===== src/rtl/pal_serial.sv =====
// rtl/pal_serial.sv - parallel-to-serial converter with 2-entry input FIFO
//
// Purpose: accepts WIDTH-bit words through a valid/ready handshake into a
// 2-entry FIFO and shifts them out MSB first, one bit per clock.
// Optional feature macro: PAL_SERIAL_GAP_EN inserts one idle cycle (en=0)
// after every word so a downstream deserializer can sample its output.
//
// Ports:
//   clk        - rising-edge clock
//   reset      - synchronous, active-high reset
//   din        - parallel word to serialize
//   din_valid  - din holds a word to be accepted
//   din_ready  - a word can be accepted this cycle (FIFO not full)
//   out        - serial data bit, MSB first
//   en         - out is valid this cycle (downstream shift enable)
//   word_done  - one-cycle pulse while the last bit of a word is on out
//   busy       - FSM not idle or FIFO non-empty
module pal_serial #(
  parameter int WIDTH = 4
) (
  input  logic             clk,
  input  logic             reset,
  input  logic [WIDTH-1:0] din,
  input  logic             din_valid,
  output logic             din_ready,
  output logic             out,
  output logic             en,
  output logic             word_done,
  output logic             busy
);

  localparam int CW = (WIDTH > 1) ? $clog2(WIDTH) : 1;
  localparam logic [CW-1:0] LAST = CW'(WIDTH - 1);

`ifdef PAL_SERIAL_GAP_EN
  typedef enum logic [1:0] {IDLE = 2'd0, SHIFT = 2'd1, GAP = 2'd2} state_t;
`else
  typedef enum logic {IDLE = 1'b0, SHIFT = 1'b1} state_t;
`endif

  state_t           state_q, state_d;
  logic [WIDTH-1:0] fifo_q [2];
  logic             wr_ptr_q, rd_ptr_q;
  logic [1:0]       count_q, count_d;
  logic [WIDTH-1:0] shreg_q, shreg_d;
  logic [CW-1:0]    cnt_q, cnt_d;
  logic             out_q, en_q, wd_q, busy_q, ready_q;
  logic             push, pop, fifo_ne;
  logic [WIDTH-1:0] head;

  assign din_ready = ready_q;
  assign out       = out_q;
  assign en        = en_q;
  assign word_done = wd_q;
  assign busy      = busy_q;

  always_comb begin
    push    = din_valid && ready_q;
    pop     = 1'b0;
    fifo_ne = (count_q != 2'd0);
    head    = fifo_q[rd_ptr_q];
    state_d = state_q;
    shreg_d = shreg_q;
    cnt_d   = cnt_q;
    case (state_q)
      IDLE: begin
        if (fifo_ne) begin
          pop     = 1'b1;
          shreg_d = head;
          cnt_d   = '0;
          state_d = SHIFT;
        end
      end
      SHIFT: begin
        if (cnt_q == LAST) begin
          shreg_d = '0;
          cnt_d   = '0;
`ifdef PAL_SERIAL_GAP_EN
          state_d = GAP;
`else
          // Reload at the same edge so en stays high across words.
          if (fifo_ne) begin
            pop     = 1'b1;
            shreg_d = head;
            state_d = SHIFT;
          end else begin
            state_d = IDLE;
          end
`endif
        end else begin
          shreg_d = shreg_q << 1;
          cnt_d   = cnt_q + CW'(1);
        end
      end
`ifdef PAL_SERIAL_GAP_EN
      GAP: begin
        if (fifo_ne) begin
          pop     = 1'b1;
          shreg_d = head;
          cnt_d   = '0;
          state_d = SHIFT;
        end else begin
          state_d = IDLE;
        end
      end
`endif
      default: state_d = IDLE;
    endcase
    case ({push, pop})
      2'b10:   count_d = count_q + 2'd1;
      2'b01:   count_d = count_q - 2'd1;
      default: count_d = count_q;
    endcase
  end

  // Outputs are registered from next-state values so they line up with the
  // word held in shreg during the same cycle.
  always_ff @(posedge clk) begin
    if (reset) begin
      state_q  <= IDLE;
      count_q  <= 2'd0;
      wr_ptr_q <= 1'b0;
      rd_ptr_q <= 1'b0;
      shreg_q  <= '0;
      cnt_q    <= '0;
      out_q    <= 1'b0;
      en_q     <= 1'b0;
      wd_q     <= 1'b0;
      busy_q   <= 1'b0;
      ready_q  <= 1'b1;
    end else begin
      if (push) begin
        fifo_q[wr_ptr_q] <= din;
      end
      wr_ptr_q <= wr_ptr_q ^ push;
      rd_ptr_q <= rd_ptr_q ^ pop;
      count_q  <= count_d;
      state_q  <= state_d;
      shreg_q  <= shreg_d;
      cnt_q    <= cnt_d;
      en_q     <= (state_d == SHIFT);
      out_q    <= (state_d == SHIFT) && shreg_d[WIDTH-1];
      wd_q     <= (state_d == SHIFT) && (cnt_d == LAST);
      busy_q   <= (state_d != IDLE) || (count_d != 2'd0);
      ready_q  <= (count_d != 2'd2);
    end
  end

endmodule

===== config.mk =====
export PLATFORM = ihp-sg13g2
export DESIGN_NAME = pal_serial
export DESIGN_NICKNAME = d
export VERILOG_FILES = /design/src/rtl/pal_serial.sv
export SDC_FILE = /design/constraint.sdc
export NUM_CORES = 1
export LEC_CHECK = 0
export ABC_AREA = 1
export BUFFER_PORTS_ARGS = -buffer_cell sg13g2_buf_2
export CAP_MARGIN = 30
export CORE_MARGIN = 24
export CORE_UTILIZATION = 45
export CTS_BUF_LIST = sg13g2_buf_4 sg13g2_buf_8
export CTS_CLUSTER_SIZE = 4
export DETAILED_ROUTE_END_ITERATION = 16
export GPL_TIMING_DRIVEN = 1
export PLACE_DENSITY = 0.65
export SYNTH_ARGS = -nofsm -noshare
export SYNTH_HDL_FRONTEND = slang
export SYNTH_SLANG_ARGS = --single-unit

===== constraint.sdc =====
create_clock -name clk -period 1.67 [get_ports clk]
set_input_delay 0.2505 -clock clk [delete_from_list [all_inputs] [get_ports clk]]
set_output_delay 0.2505 -clock clk [all_outputs]
set_load 0.05 [all_outputs]

[Word level (Yosys, flattened, before mapping)]
Memory sizes are Yosys's and may differ from the RTL's. A register that Yosys moved wholly into a read port is not among the register bits.
Cells that the tools add are included.
Storage, ports and cells
  memory bits (writable): 8
  logic and storage cells: 47
  output and inout bits: 5
  memories kept: 1
  bits in registers: 15
Cells by class
  reduce and logical (&&, ||, !) cells: 6
  muxes and demuxes: 17
  eq/ne operators: 6
  bitwise operators: 3
  add/subtract/negate cells: 3
Memory list
  fifo_q: depth 2, width 4, rd ports 1, clocked after memory_dff 1, write ports 1, line 42  | logic [WIDTH-1:0] fifo_q [2];
Operators by type and width (count)
  $mux W4: 3
  $pmux W2 S2: 2
  $pmux W4 S2: 1
  $mux W1: 7
  $eq A2 B2 Y1 const B: 3
  $add A2 B1 Y2 const B: 2
  $mux W2: 2
  $ne A2 B2 Y1 const B: 2
  $pmux W1 S2: 2
  $reduce_bool A2 Y1: 2
  $logic_and A1 B1 Y1: 3
  $eq A2 B1 Y1 const B: 1
  $sub A2 B1 Y2 const B: 1
  $xor A1 B1 Y1: 2
  $logic_or A1 B1 Y1: 1
  $not A1 Y1: 1

[Depth between registers and ports, before layout]
Gate-level depths: netlist (run 1).
  depth after elaboration: 8
  mapped depth: 7

[Least setup slack after synthesis (run 1)]
No wires, ideal clock.
  path type: register to register
  from: register en (netlist name)
  to: register ready_q, in the netlist din_ready
  library setup time: 0.126 ns
  data arrival time: 0.790 ns
  period minus slack after synthesis: 0.916 ns
  stages on the path, launching flop included: 6
  data required time: 1.544 ns
  setup slack: 0.754 ns
  cells stage by stage: dfrbpq_1 nand2_2 inv_1 nand4_1 nand2_1 nand3_1
RTL lines
  to (signal assigned): line 145  | ready_q <= (count_d != 2'd2);
  to (decl): line 47  | logic out_q, en_q, wd_q, busy_q, ready_q;

==> flow_summary.json, run 1 <==
{
  "outcome": "finished, final reports clean",
  "finalCritPeriodShare": 0.532,
  "fill_cells": 225,
  "cts_buffers": 5,
  "layout_common_cells": "dfrbpq_1 (22), tiehi (22), nand2_1 (16)",
  "vias_per_cell": 5.18,
  "yosys.area_share.simple": 0.218,
  "cts_hold_buf": 0,
  "grt_usage": 0.0322,
  "ys_seq_area_frac": 0.598,
  "power.density_mw_per_mm2": 661,
  "synth_compound_area_frac": 0.127,
  "synth_area_leaders": "dfrbpq_1 (60%), nand2_1 (6.4%), a21oi_1 (6.0%)",
  "start_util": 0.474,
  "clockRootBuffer": "buf_4",
  "synth.avg_cell_area_um2": 16.7,
  "cts_tree": "built",
  "hpwlAfterDp_mm": 2.03,
  "finalSetupViolations": 0,
  "crit_chain": "nand2_2 -> inv_1 -> nand4_1 -> nand2_1 -> nand3_1",
  "cellLeakagePower_nw": 109,
  "ios": 12,
  "cp_max_fo": 6,
  "slowest_delay_ns": 0.24,
  "worstSkewPairLatency_ns": 0.19,
  "synthCells": 108,
  "cts.sinks": 22,
  "holdPathStages": 2,
  "tns_ns": 0,
  "period_needed_ns": 0.889,
  "startpoint_type": "register",
  "syn_area_mm2": 0.00180,
  "die_y_um": 111,
  "grt_max_degree": 9,
  "rr_worst_depth": 5,
  "drive_gt1_frac": 0.184,
  "num_rows": 16,
  "dieArea_mm2": 0.0124,
  "reg2reg_slack_ns": 0.78,
  "cp_slowest_cell": "dfrbpq_1",
  "drtIter0Drc": 73,
  "hold_class": "input pin to register",
  "yosysTopAreaCell": "dfrbpq_1",
  "grt_pass1_wl_mm": 4.32,
  "cp-end-kind": "register",
  "rsz0062_at_grt": "false",
  "antenna_found_initial": 0,
  "relSlewSlack": 0.927,
  "area_delta_synth_final_pct": 18.6,
  "portBuffers": 11,
  "total_power_w": 0.00141,
  "clockBufferDepth": 2,
  "n_tap_cell": 0,
  "synth_cell_types": 17,
  "synth_xor_area_frac": 0.00805,
  "cts_resized": 0,
  "cts.clk_slew.worst_paths_ns": 0.04,
  "ys_ff_latch": 22,
  "gp_congestion": 0.474,
  "drv_fanout": 0,
  "firstDrtPassIters": 4,
  "cp.arrival_ns": 0.95,
  "grt_overflow": 0,
  "wirelength_mm": 2.50,
  "crit_type": "register to register",
  "whs_ns": 0.216,
  "insertedDiodeCount": 0,
  "die_w_um": 111,
  "synth_comb_area_leader": "simple AND/OR/NAND/NOR gates",
  "hold_violations": 0,
  "yosysTopAreaCellShare": 0.598,
  "vdd_drop_max_uv": 3290,
  "htree_levels": 2,
  "cap_violations": 0,
  "synthMuxAreaShare": 0,
  "fmax_mhz": 1120,
  "fin_util": 0.563,
  "nets": 154,
  "grt_pass1_vias": 746,
  "ant_nets": 0,
  "cts_setup_buffers": 0,
  "core-area_mm2": 0.00380,
  "yosysWarnings": 1,
  "drc": 0,
  "wl_per_cell_um": 17.0,
  "tightest_slew_ns": 0.184,
  "fin_skew_ns": 0.00283,
  "worstPathRequired_ns": 1.73,
  "vias": 762,
  "drv_slew": 0
}
## power by group
part | switching (W) | internal (W) | total, W
combinational | 0.000174 | 0.0000953 | 0.000270
sequential | 0.0000571 | 0.000861 | 0.000918
clock | 0.000112 | 0.000114 | 0.000226
total | 0.000344 | 0.00107 | 0.00141
## final cells by class
cell class,count,area [um2],share of cell area
sequential,22,1080,0.504
clock buffer,5,72.6,0.0339
inverter,13,74.4,0.0348
tie,22,160,0.0746
timing repair buffer,12,107,0.0500
clock inverter,2,10.9,0.00509
multi-input combinational,71,637,0.298
## through the flow
stage               worst slack [ns]  cell area, um2  instances
finish                         0.781            2140        147
global route                   0.654            2140        147
detailed placement             0.735            2060        140
floorplan                      0.754            1960        129
CTS                            0.783            2140        147
global placement               0.761            2060        140
## worst max-delay path: cells and delay by family (launching register included)
family	cells	cell delay (ns)
flops	1	0.24
simple gates	4	0.41
buf+inv	1	0.12
## metal layers
layer   track usage  wire length [um]
Metal3       0.0503              1090
Metal5            0                 0
Metal2       0.0825              1360
Metal4            0                49
## registers in the layout, summed over array words and instances (netlist names)
name       count
en             1
out            1
cnt_q          2
rd_ptr_q       1
busy           1
count_q        2
din_ready      1
wr_ptr_q       1
shreg_q        3
fifo_q         8
word_done      1
## final timing paths
| path | startpoint | endpoint |
|---|---|---|
| max | en$_SDFF_PP0_ | din_ready$_SDFF_PP1_ |
| min | reset | count_q[1]$_SDFF_PP0_ |
| min reg2reg | fifo_q[0][1]$_DFFE_PP_ | fifo_q[0][1]$_DFFE_PP_ |
| max reg2reg | en$_SDFF_PP0_ | din_ready$_SDFF_PP1_ |
## Yosys cell counts, drive strengths merged
cell type  instances
tiehi              1
xnor2              1
nand4              2
a221oi             2
dfrbpq            22
buf                1
inv               13
a21oi             12
nor3               2
nand3              4
nor2               8
nor2b              2
nand2b             3
nand2             25
o21ai             10
## logic make-up (layout without fill, tap and decap cells)
family,Yosys count,after routing
AO/OA/AOI/OAI,24,24
XOR/XNOR,1,1
buffers and inverters,14,32
flip-flops,22,22
other,1,22
AND/OR/NAND/NOR,46,46
(Power assumes the default switching activity.)
==> inputs of run 2 (changes only) <==
Settings changed: ABC_AREA 1 to 0, PLACE_DENSITY 0.65 to 0.67.
Clock period 1.67 ns to 0.81 ns, I/O delays scaled along.
==> run 2 against run 1 <==
  * The run now ends with negative setup slack unresolved
  * Critical endpoint is now count_q[0]$_SDFF_PP0_
  * Via count rose by 4.6%
  * Power rose by 76%
  * Combinational power rose by 17%
==> flow_summary.json, run 2 <==
{
  "cp_max_fo": 4,
  "fin_skew_ns": 0.00395,
  "setup_slack_ns": -0.0276,
  "final_common_cell": "tiehi",
  "switching_share": 0.172,
  "synth_xor_area_frac": 0.0221,
  "insertedDiodeCount": 0,
  "die_y_um": 114,
  "synth_comb_area_leader": "simple AND/OR/NAND/NOR gates",
  "grt_usage": 0.0361,
  "critPathLaunch": "cnt_q[0]$_SDFF_PP0_",
  "grtUsagemetal3": 0.0542,
  "period_needed_ns": 0.838,
  "synth_most_common_cell": "dfrbpq_1",
  "cap_violations": 0,
  "syn_area_mm2": 0.00197,
  "synth.avg_cell_area_um2": 20.1,
  "wirelength_mm": 3.01,
  "cts_hold_buf": 0,
  "grt_pass1_vias": 814,
  "r2r_end": "count_q[0]$_SDFF_PP0_",
  "portBuffers": 11,
  "reg2reg_slack_ns": -0.03,
  "wl_per_cell_um": 19.6,
  "power.share.clock": 0.188,
  "p_seq_frac": 0.685,
  "grt_pass1_wl_mm": 4.92,
  "layout_common_cells": "tiehi (22), buf_1 (17), dfrbpq_1 (16)",
  "vdd_drop_max_uv": 5550,
  "startpoint_type": "register",
  "cts.sinks": 22,
  "vias": 797,
  "yosysWarnings": 1,
  "clockRootBuffer": "buf_4",
  "drc": 0,
  "ys_seq_area_frac": 0.546,
  "tightest_slew_ns": 0.140,
  "synth_compound_area_frac": 0.0662,
  "synth_cell_types": 28,
  "synthFlopType": "dfrbpq_1",
  "die_w_um": 114,
  "power.density_mw_per_mm2": 1020,
  "grt_max_degree": 9,
  "htree_levels": 2,
  "crit_type": "register to register",
  "preCtsSetupSlack_ns": -0.0327,
  "start_util": 0.496,
  "firstDrtPassIters": 4,
  "cellLeakagePower_nw": 109,
  "grtUsagemetal4": 0,
  "yosys.area_share.simple": 0.181,
  "synthMuxAreaShare": 0.130,
  "drv_slew": 0,
  "r2r_start": "cnt_q[0]$_SDFF_PP0_",
  "yosysTopAreaCell": "dfrbpq_1",
  "reg.largest.list": "fifo_q: 8 flops, shreg_q: 3 flops",
  "rsz0062_at_grt": "true",
  "cp-end-kind": "register",
  "num_rows": 16,
  "drtIter0Drc": 75,
  "ys_ff_latch": 22,
  "top_register": "fifo_q",
  "gp_congestion": 0.446,
  "finalSetupViolations": 1,
  "combinationalPowerShare": 0.127,
  "hold_violations": 0,
  "hold_end": "rd_ptr_q$_SDFF_PP0_",
  "n_tap_cell": 0,
  "ios": 12,
  "drv_fanout": 0,
  "worstSkewPairLatency_ns": 0.19,
  "yosysTopAreaCellShare": 0.546,
  "core-area_mm2": 0.00398,
  "antenna_found_initial": 0,
  "finalCritPeriodShare": 1.03,
  "p_int_w": 0.00206,
  "busiest_layer": "Metal2",
  "synth_area_leaders": "dfrbpq_1 (55%), mux2_1 (12%), a21oi_1 (3.2%)",
  "hold_class": "input pin to register",
  "relSlewSlack": 0.944,
  "holdPathStages": 2,
  "outcome": "complete, but fails checks",
  "vias_per_cell": 5.18,
  "synth_common_cells": "dfrbpq_1 (22), mux2_1 (13), nor2_1 (8), a21oi_1 (7), nor3_1 (5)",
  "clockBufferDepth": 2,
  "tns_ns": -0.0276,
  "violations": "negative setup slack",
  "drive_gt1_frac": 0.253,
  "cts_tree": "built",
  "hold_start": "reset",
  "cts.clk_slew.worst_paths_ns": 0.04,
  "whs_ns": 0.0898,
  "groute.layer.metal2.usage": 0.0950,
  "hpwlAfterDp_mm": 2.30,
  "synthCells": 98,
  "dieArea_mm2": 0.0130,
  "grt_overflow": 0,
  "power.switching_w": 0.000427,
  "cp.arrival_ns": 0.92,
  "worstPathRequired_ns": 0.89,
  "area_delta_synth_final_pct": 24.0,
  "fmax_mhz": 1190,
  "ant_nets": 0,
  "nets": 161,
  "cts_buffers": 5,
  "largest_reg_flops": 8,
  "rr_worst_depth": 5
}
run 2: final cells by class:
class	instances	area, um2
fillers	207	1530
flip-flops and latches	22	1090
multi-input cells	67	797
repair buffers	34	307
tie cells	22	160
clock buffers	5	72.6
clock inverters	2	10.9
inverters	2	10.9
run 2: worst max-delay path: stages (launching register included):
cell and delay, ns:
dfrbpq_2 0.19, nand2_2 0.05, buf_1 0.09, nand2_2 0.07, mux2_1 0.15, mux2_2 0.17
run 2: cells by family (layout without fill, tap and decap cells):
| group | Yosys count | count (layout) |
|---|---|---|
| muxes | 14 | 14 |
| DFF | 22 | 22 |
| xor gates and xnor gates | 3 | 3 |
| other | 1 | 22 |
| AOI/OAI and AO/OA | 13 | 13 |
| buffers and inverters | 8 | 43 |
| and+or+nand+nor | 37 | 37 |
run 2: metrics by stage:
stage          utilization  area [um2]  cells  power (W)
6_report             0.615        2450    154    0.00249
5_1_grt              0.615        2450    154    0.00261
4_1_cts              0.603        2400    149    0.00251
3_5_place_dp         0.573        2280    141    0.00202
3_3_place_gp         0.573        2280    141    0.00201
2_1_floorplan            -        2140    119    0.00195
run 2: what timing repair did:
item / in CTS / in global routing
hold endpoints to repair: 0 / 0
cloned: 0 / 0
setup buffers: 1 / 5
setup endpoints to repair: 9 / 13
pin swaps: 2 / 6
gates resized for setup: 7 / 5
run 2: power groups by stage:
stage / Clock (W) / Combinational [W] / Sequential [W]
2_1_floorplan: 0 / 0.000223 / 0.00173
3_3_place_gp: 0 / 0.000293 / 0.00172
3_5_place_dp: 0 / 0.000299 / 0.00172
4_1_cts: 0.000493 / 0.000311 / 0.00171
5_1_grt: 0.000536 / 0.000352 / 0.00172
6_report: 0.000467 / 0.000317 / 0.00171
run 2: how the worst max path moves through the flow:
| stage | endpoint | slack, ns |
|---|---|---|
| 5_1_grt | count_q[0]$_SDFF_PP0_ | -0.07 |
| 4_1_cts | shreg_q[1]$_SDFFE_PP0P_ | 0.0003 |
| 3_5_place_dp | count_q[1]$_SDFF_PP0_ | -0.03 |
| 6_report | count_q[0]$_SDFF_PP0_ | -0.03 |
| 3_3_place_gp | count_q[1]$_SDFF_PP0_ | -0.02 |
| 2_1_floorplan | fifo_q[1][0]$_DFFE_PP_ | -0.08 |
run 2: layer usage:
layer | share of wire | up-vias | wire length [um]
Metal5 | 0 | - | 0
Metal4 | 0.027 | 0 | 81
Metal3 | 0.42 | 22 | 1260
Metal2 | 0.56 | 328 | 1670
Metal1 | - | 447 | -
==> inputs of run 3 (changes only) <==
Settings changed: CORE_MARGIN 24 to not set, PLACE_DENSITY 0.67 to 0.64.
Clock period 0.81 ns to 0.8 ns, I/O delays scaled along.
==> run 3 against run 2 <==
  * The flow now finishes without violations
  * Clock power rose by 1%
  * Clock skew barely moved
  * Fmax rose by 5.6%
  * Non-clock buffer count rose by 4
  * Combinational power rose by 3%
  * Die area fell by 21%
  * Utilization fell by 2.8 points
  * Setup slack improved by 0.034 ns
  * First-iteration DRC count fell by 53%
  * Register-to-register slack improved by 0.03 ns
==> flow_summary.json, run 3 (synthesized netlist as in run 2, its figures left out) <==
{
  "outcome": "finished, final reports clean",
  "drc": 0,
  "grt_pass1_wl_mm": 4.64,
  "vdd_drop_max_uv": 5980,
  "p_int_w": 0.00210,
  "ant_nets": 0,
  "instances_no_fill": 158,
  "firstDrtPassIters": 4,
  "dieArea_mm2": 0.0102,
  "power.switching_w": 0.000431,
  "hold_violations": 0,
  "htree_levels": 2,
  "clockBufferDepth": 2,
  "power.density_mw_per_mm2": 1020,
  "grt_overflow": 0,
  "grt_pass1_vias": 831,
  "grt_usage": 0.0407,
  "core-area_mm2": 0.00423,
  "worstSkewPairLatency_ns": 0.19,
  "insertedDiodeCount": 0,
  "power.share.clock": 0.187,
  "period_needed_ns": 0.793,
  "cp.arrival_ns": 0.84,
  "nets": 165,
  "hpwlAfterDp_mm": 2.08,
  "die_w_um": 101,
  "wl_per_cell_um": 17.2,
  "cts_buffers": 5,
  "gp_congestion": 0.455,
  "ios": 12,
  "vias": 792,
  "layout_common_cells": "tiehi (22), buf_1 (21), dfrbpq_1 (16)",
  "fmax_mhz": 1260,
  "portBuffers": 11,
  "drv_fanout": 0,
  "cap_violations": 0,
  "startpoint_type": "register",
  "placed_cells": 148,
  "fin_skew_ns": 0.00381,
  "final_common_cell": "tiehi",
  "cp-end-kind": "register",
  "die_y_um": 101,
  "fill_cells": 227,
  "cellLeakagePower_nw": 122,
  "cts.sinks": 22,
  "drive_gt1_frac": 0.259,
  "drtIter0Drc": 35,
  "vias_per_cell": 5.01,
  "n_tap_cell": 0,
  "crit_type": "register to register",
  "cp_max_fo": 7,
  "grt_max_degree": 9,
  "cts_tree": "built",
  "finalSetupViolations": 0,
  "top_register": "fifo_q",
  "antenna_found_initial": 0,
  "multiInputGateArea_um2": 804,
  "num_rows": 17,
  "clockRootBuffer": "buf_4",
  "combinationalPowerShare": 0.129,
  "regArea_mm2": 0.00109,
  "wirelength_mm": 2.72,
  "finalCritPeriodShare": 0.992,
  "p_seq_frac": 0.684,
  "area_delta_synth_final_pct": 25.9,
  "cts.clk_slew.worst_paths_ns": 0.04,
  "tightest_slew_ns": 0.135,
  "largest_reg_flops": 8,
  "start_util": 0.467,
  "relSlewSlack": 0.946,
  "worstPathRequired_ns": 0.85,
  "switching_share": 0.171,
  "hold_class": "input pin to register",
  "total_power_w": 0.00253,
  "rsz0062_at_grt": "true",
  "reg.largest.list": "fifo_q: 8 flops, shreg_q: 3 flops",
  "drv_slew": 0
}
-- run 3: layout make-up --
cell class,count,share of cell area
inverter,2,0.00439
multi-input combinational,67,0.324
timing repair buffer,38,0.135
clock inverter,2,0.00439
clock buffer,5,0.0292
sequential,22,0.439
tie,22,0.0643
-- run 3: repair_timing --
item | 4_1_cts | 5_1_grt
pin swaps | 2 | 8
hold buffers | 0 | 0
gates resized for setup | 7 | 8
setup endpoints to repair | 6 | 13
setup buffers | 2 | 2
-- run 3: path summary, 6_finish.rpt --
path / slack, ns / cells past startpoint / end / startpoint
worst min-delay path: 0.09 / 2 / rd_ptr_q$_SDFF_PP0_ / reset
worst min register to register: 0.31 / 2 / out$_SDFF_PP0_ / shreg_q[2]$_SDFFE_PP0P_
worst max-delay path: 0.007 / 5 / count_q[1]$_SDFF_PP0_ / cnt_q[0]$_SDFF_PP0_
worst max register to register: 0.007 / 5 / count_q[1]$_SDFF_PP0_ / cnt_q[0]$_SDFF_PP0_
-- run 3: critical path, stage by stage (launching register included) --
cell,delay [ns]
dfrbpq_2,0.19
nand2_2,0.05
and2_2,0.14
buf_2,0.09
a21oi_1,0.08
nor4_2,0.10
-- run 3: per-stage QoR --
| step | instance area [um2] | util | hold WS, ns | setup TNS, ns | worst slack, ns |
|---|---|---|---|---|---|
| 6_report | 2480 | 0.587 | 0.0891 | 0 | 0.00672 |
| 5_1_grt | 2480 | 0.587 | 0.0946 | -0.209 | -0.0525 |
| 4_1_cts | 2450 | 0.581 | 0.0930 | -0.00630 | -0.00630 |
| 3_5_place_dp | 2330 | 0.552 | 0.293 | -0.0299 | -0.0191 |
| 3_3_place_gp | 2330 | 0.552 | 0.283 | -0.0174 | -0.0169 |
| 2_1_floorplan | 2150 | - | 0.249 | -0.594 | -0.0893 |
-- run 3: metal layers --
layer   vias up  global-route usage  routed length [um]  share of wire
Metal1      453                   -                   -              -
Metal2      318               0.106                1470           0.54
Metal3       21              0.0612                1130           0.41
Metal4        0             0.00236                 118          0.043
Metal5        -                   0                   0              0
-- run 3: power by group through the flow --
stage	Combinational (W)	Sequential, W	Clock [W]
after floorplan	0.000230	0.00175	0
after global placement	0.000306	0.00174	0
after detailed placement	0.000310	0.00174	0
after CTS	0.000323	0.00173	0.000483
after global routing	0.000361	0.00174	0.000534
final	0.000327	0.00173	0.000473
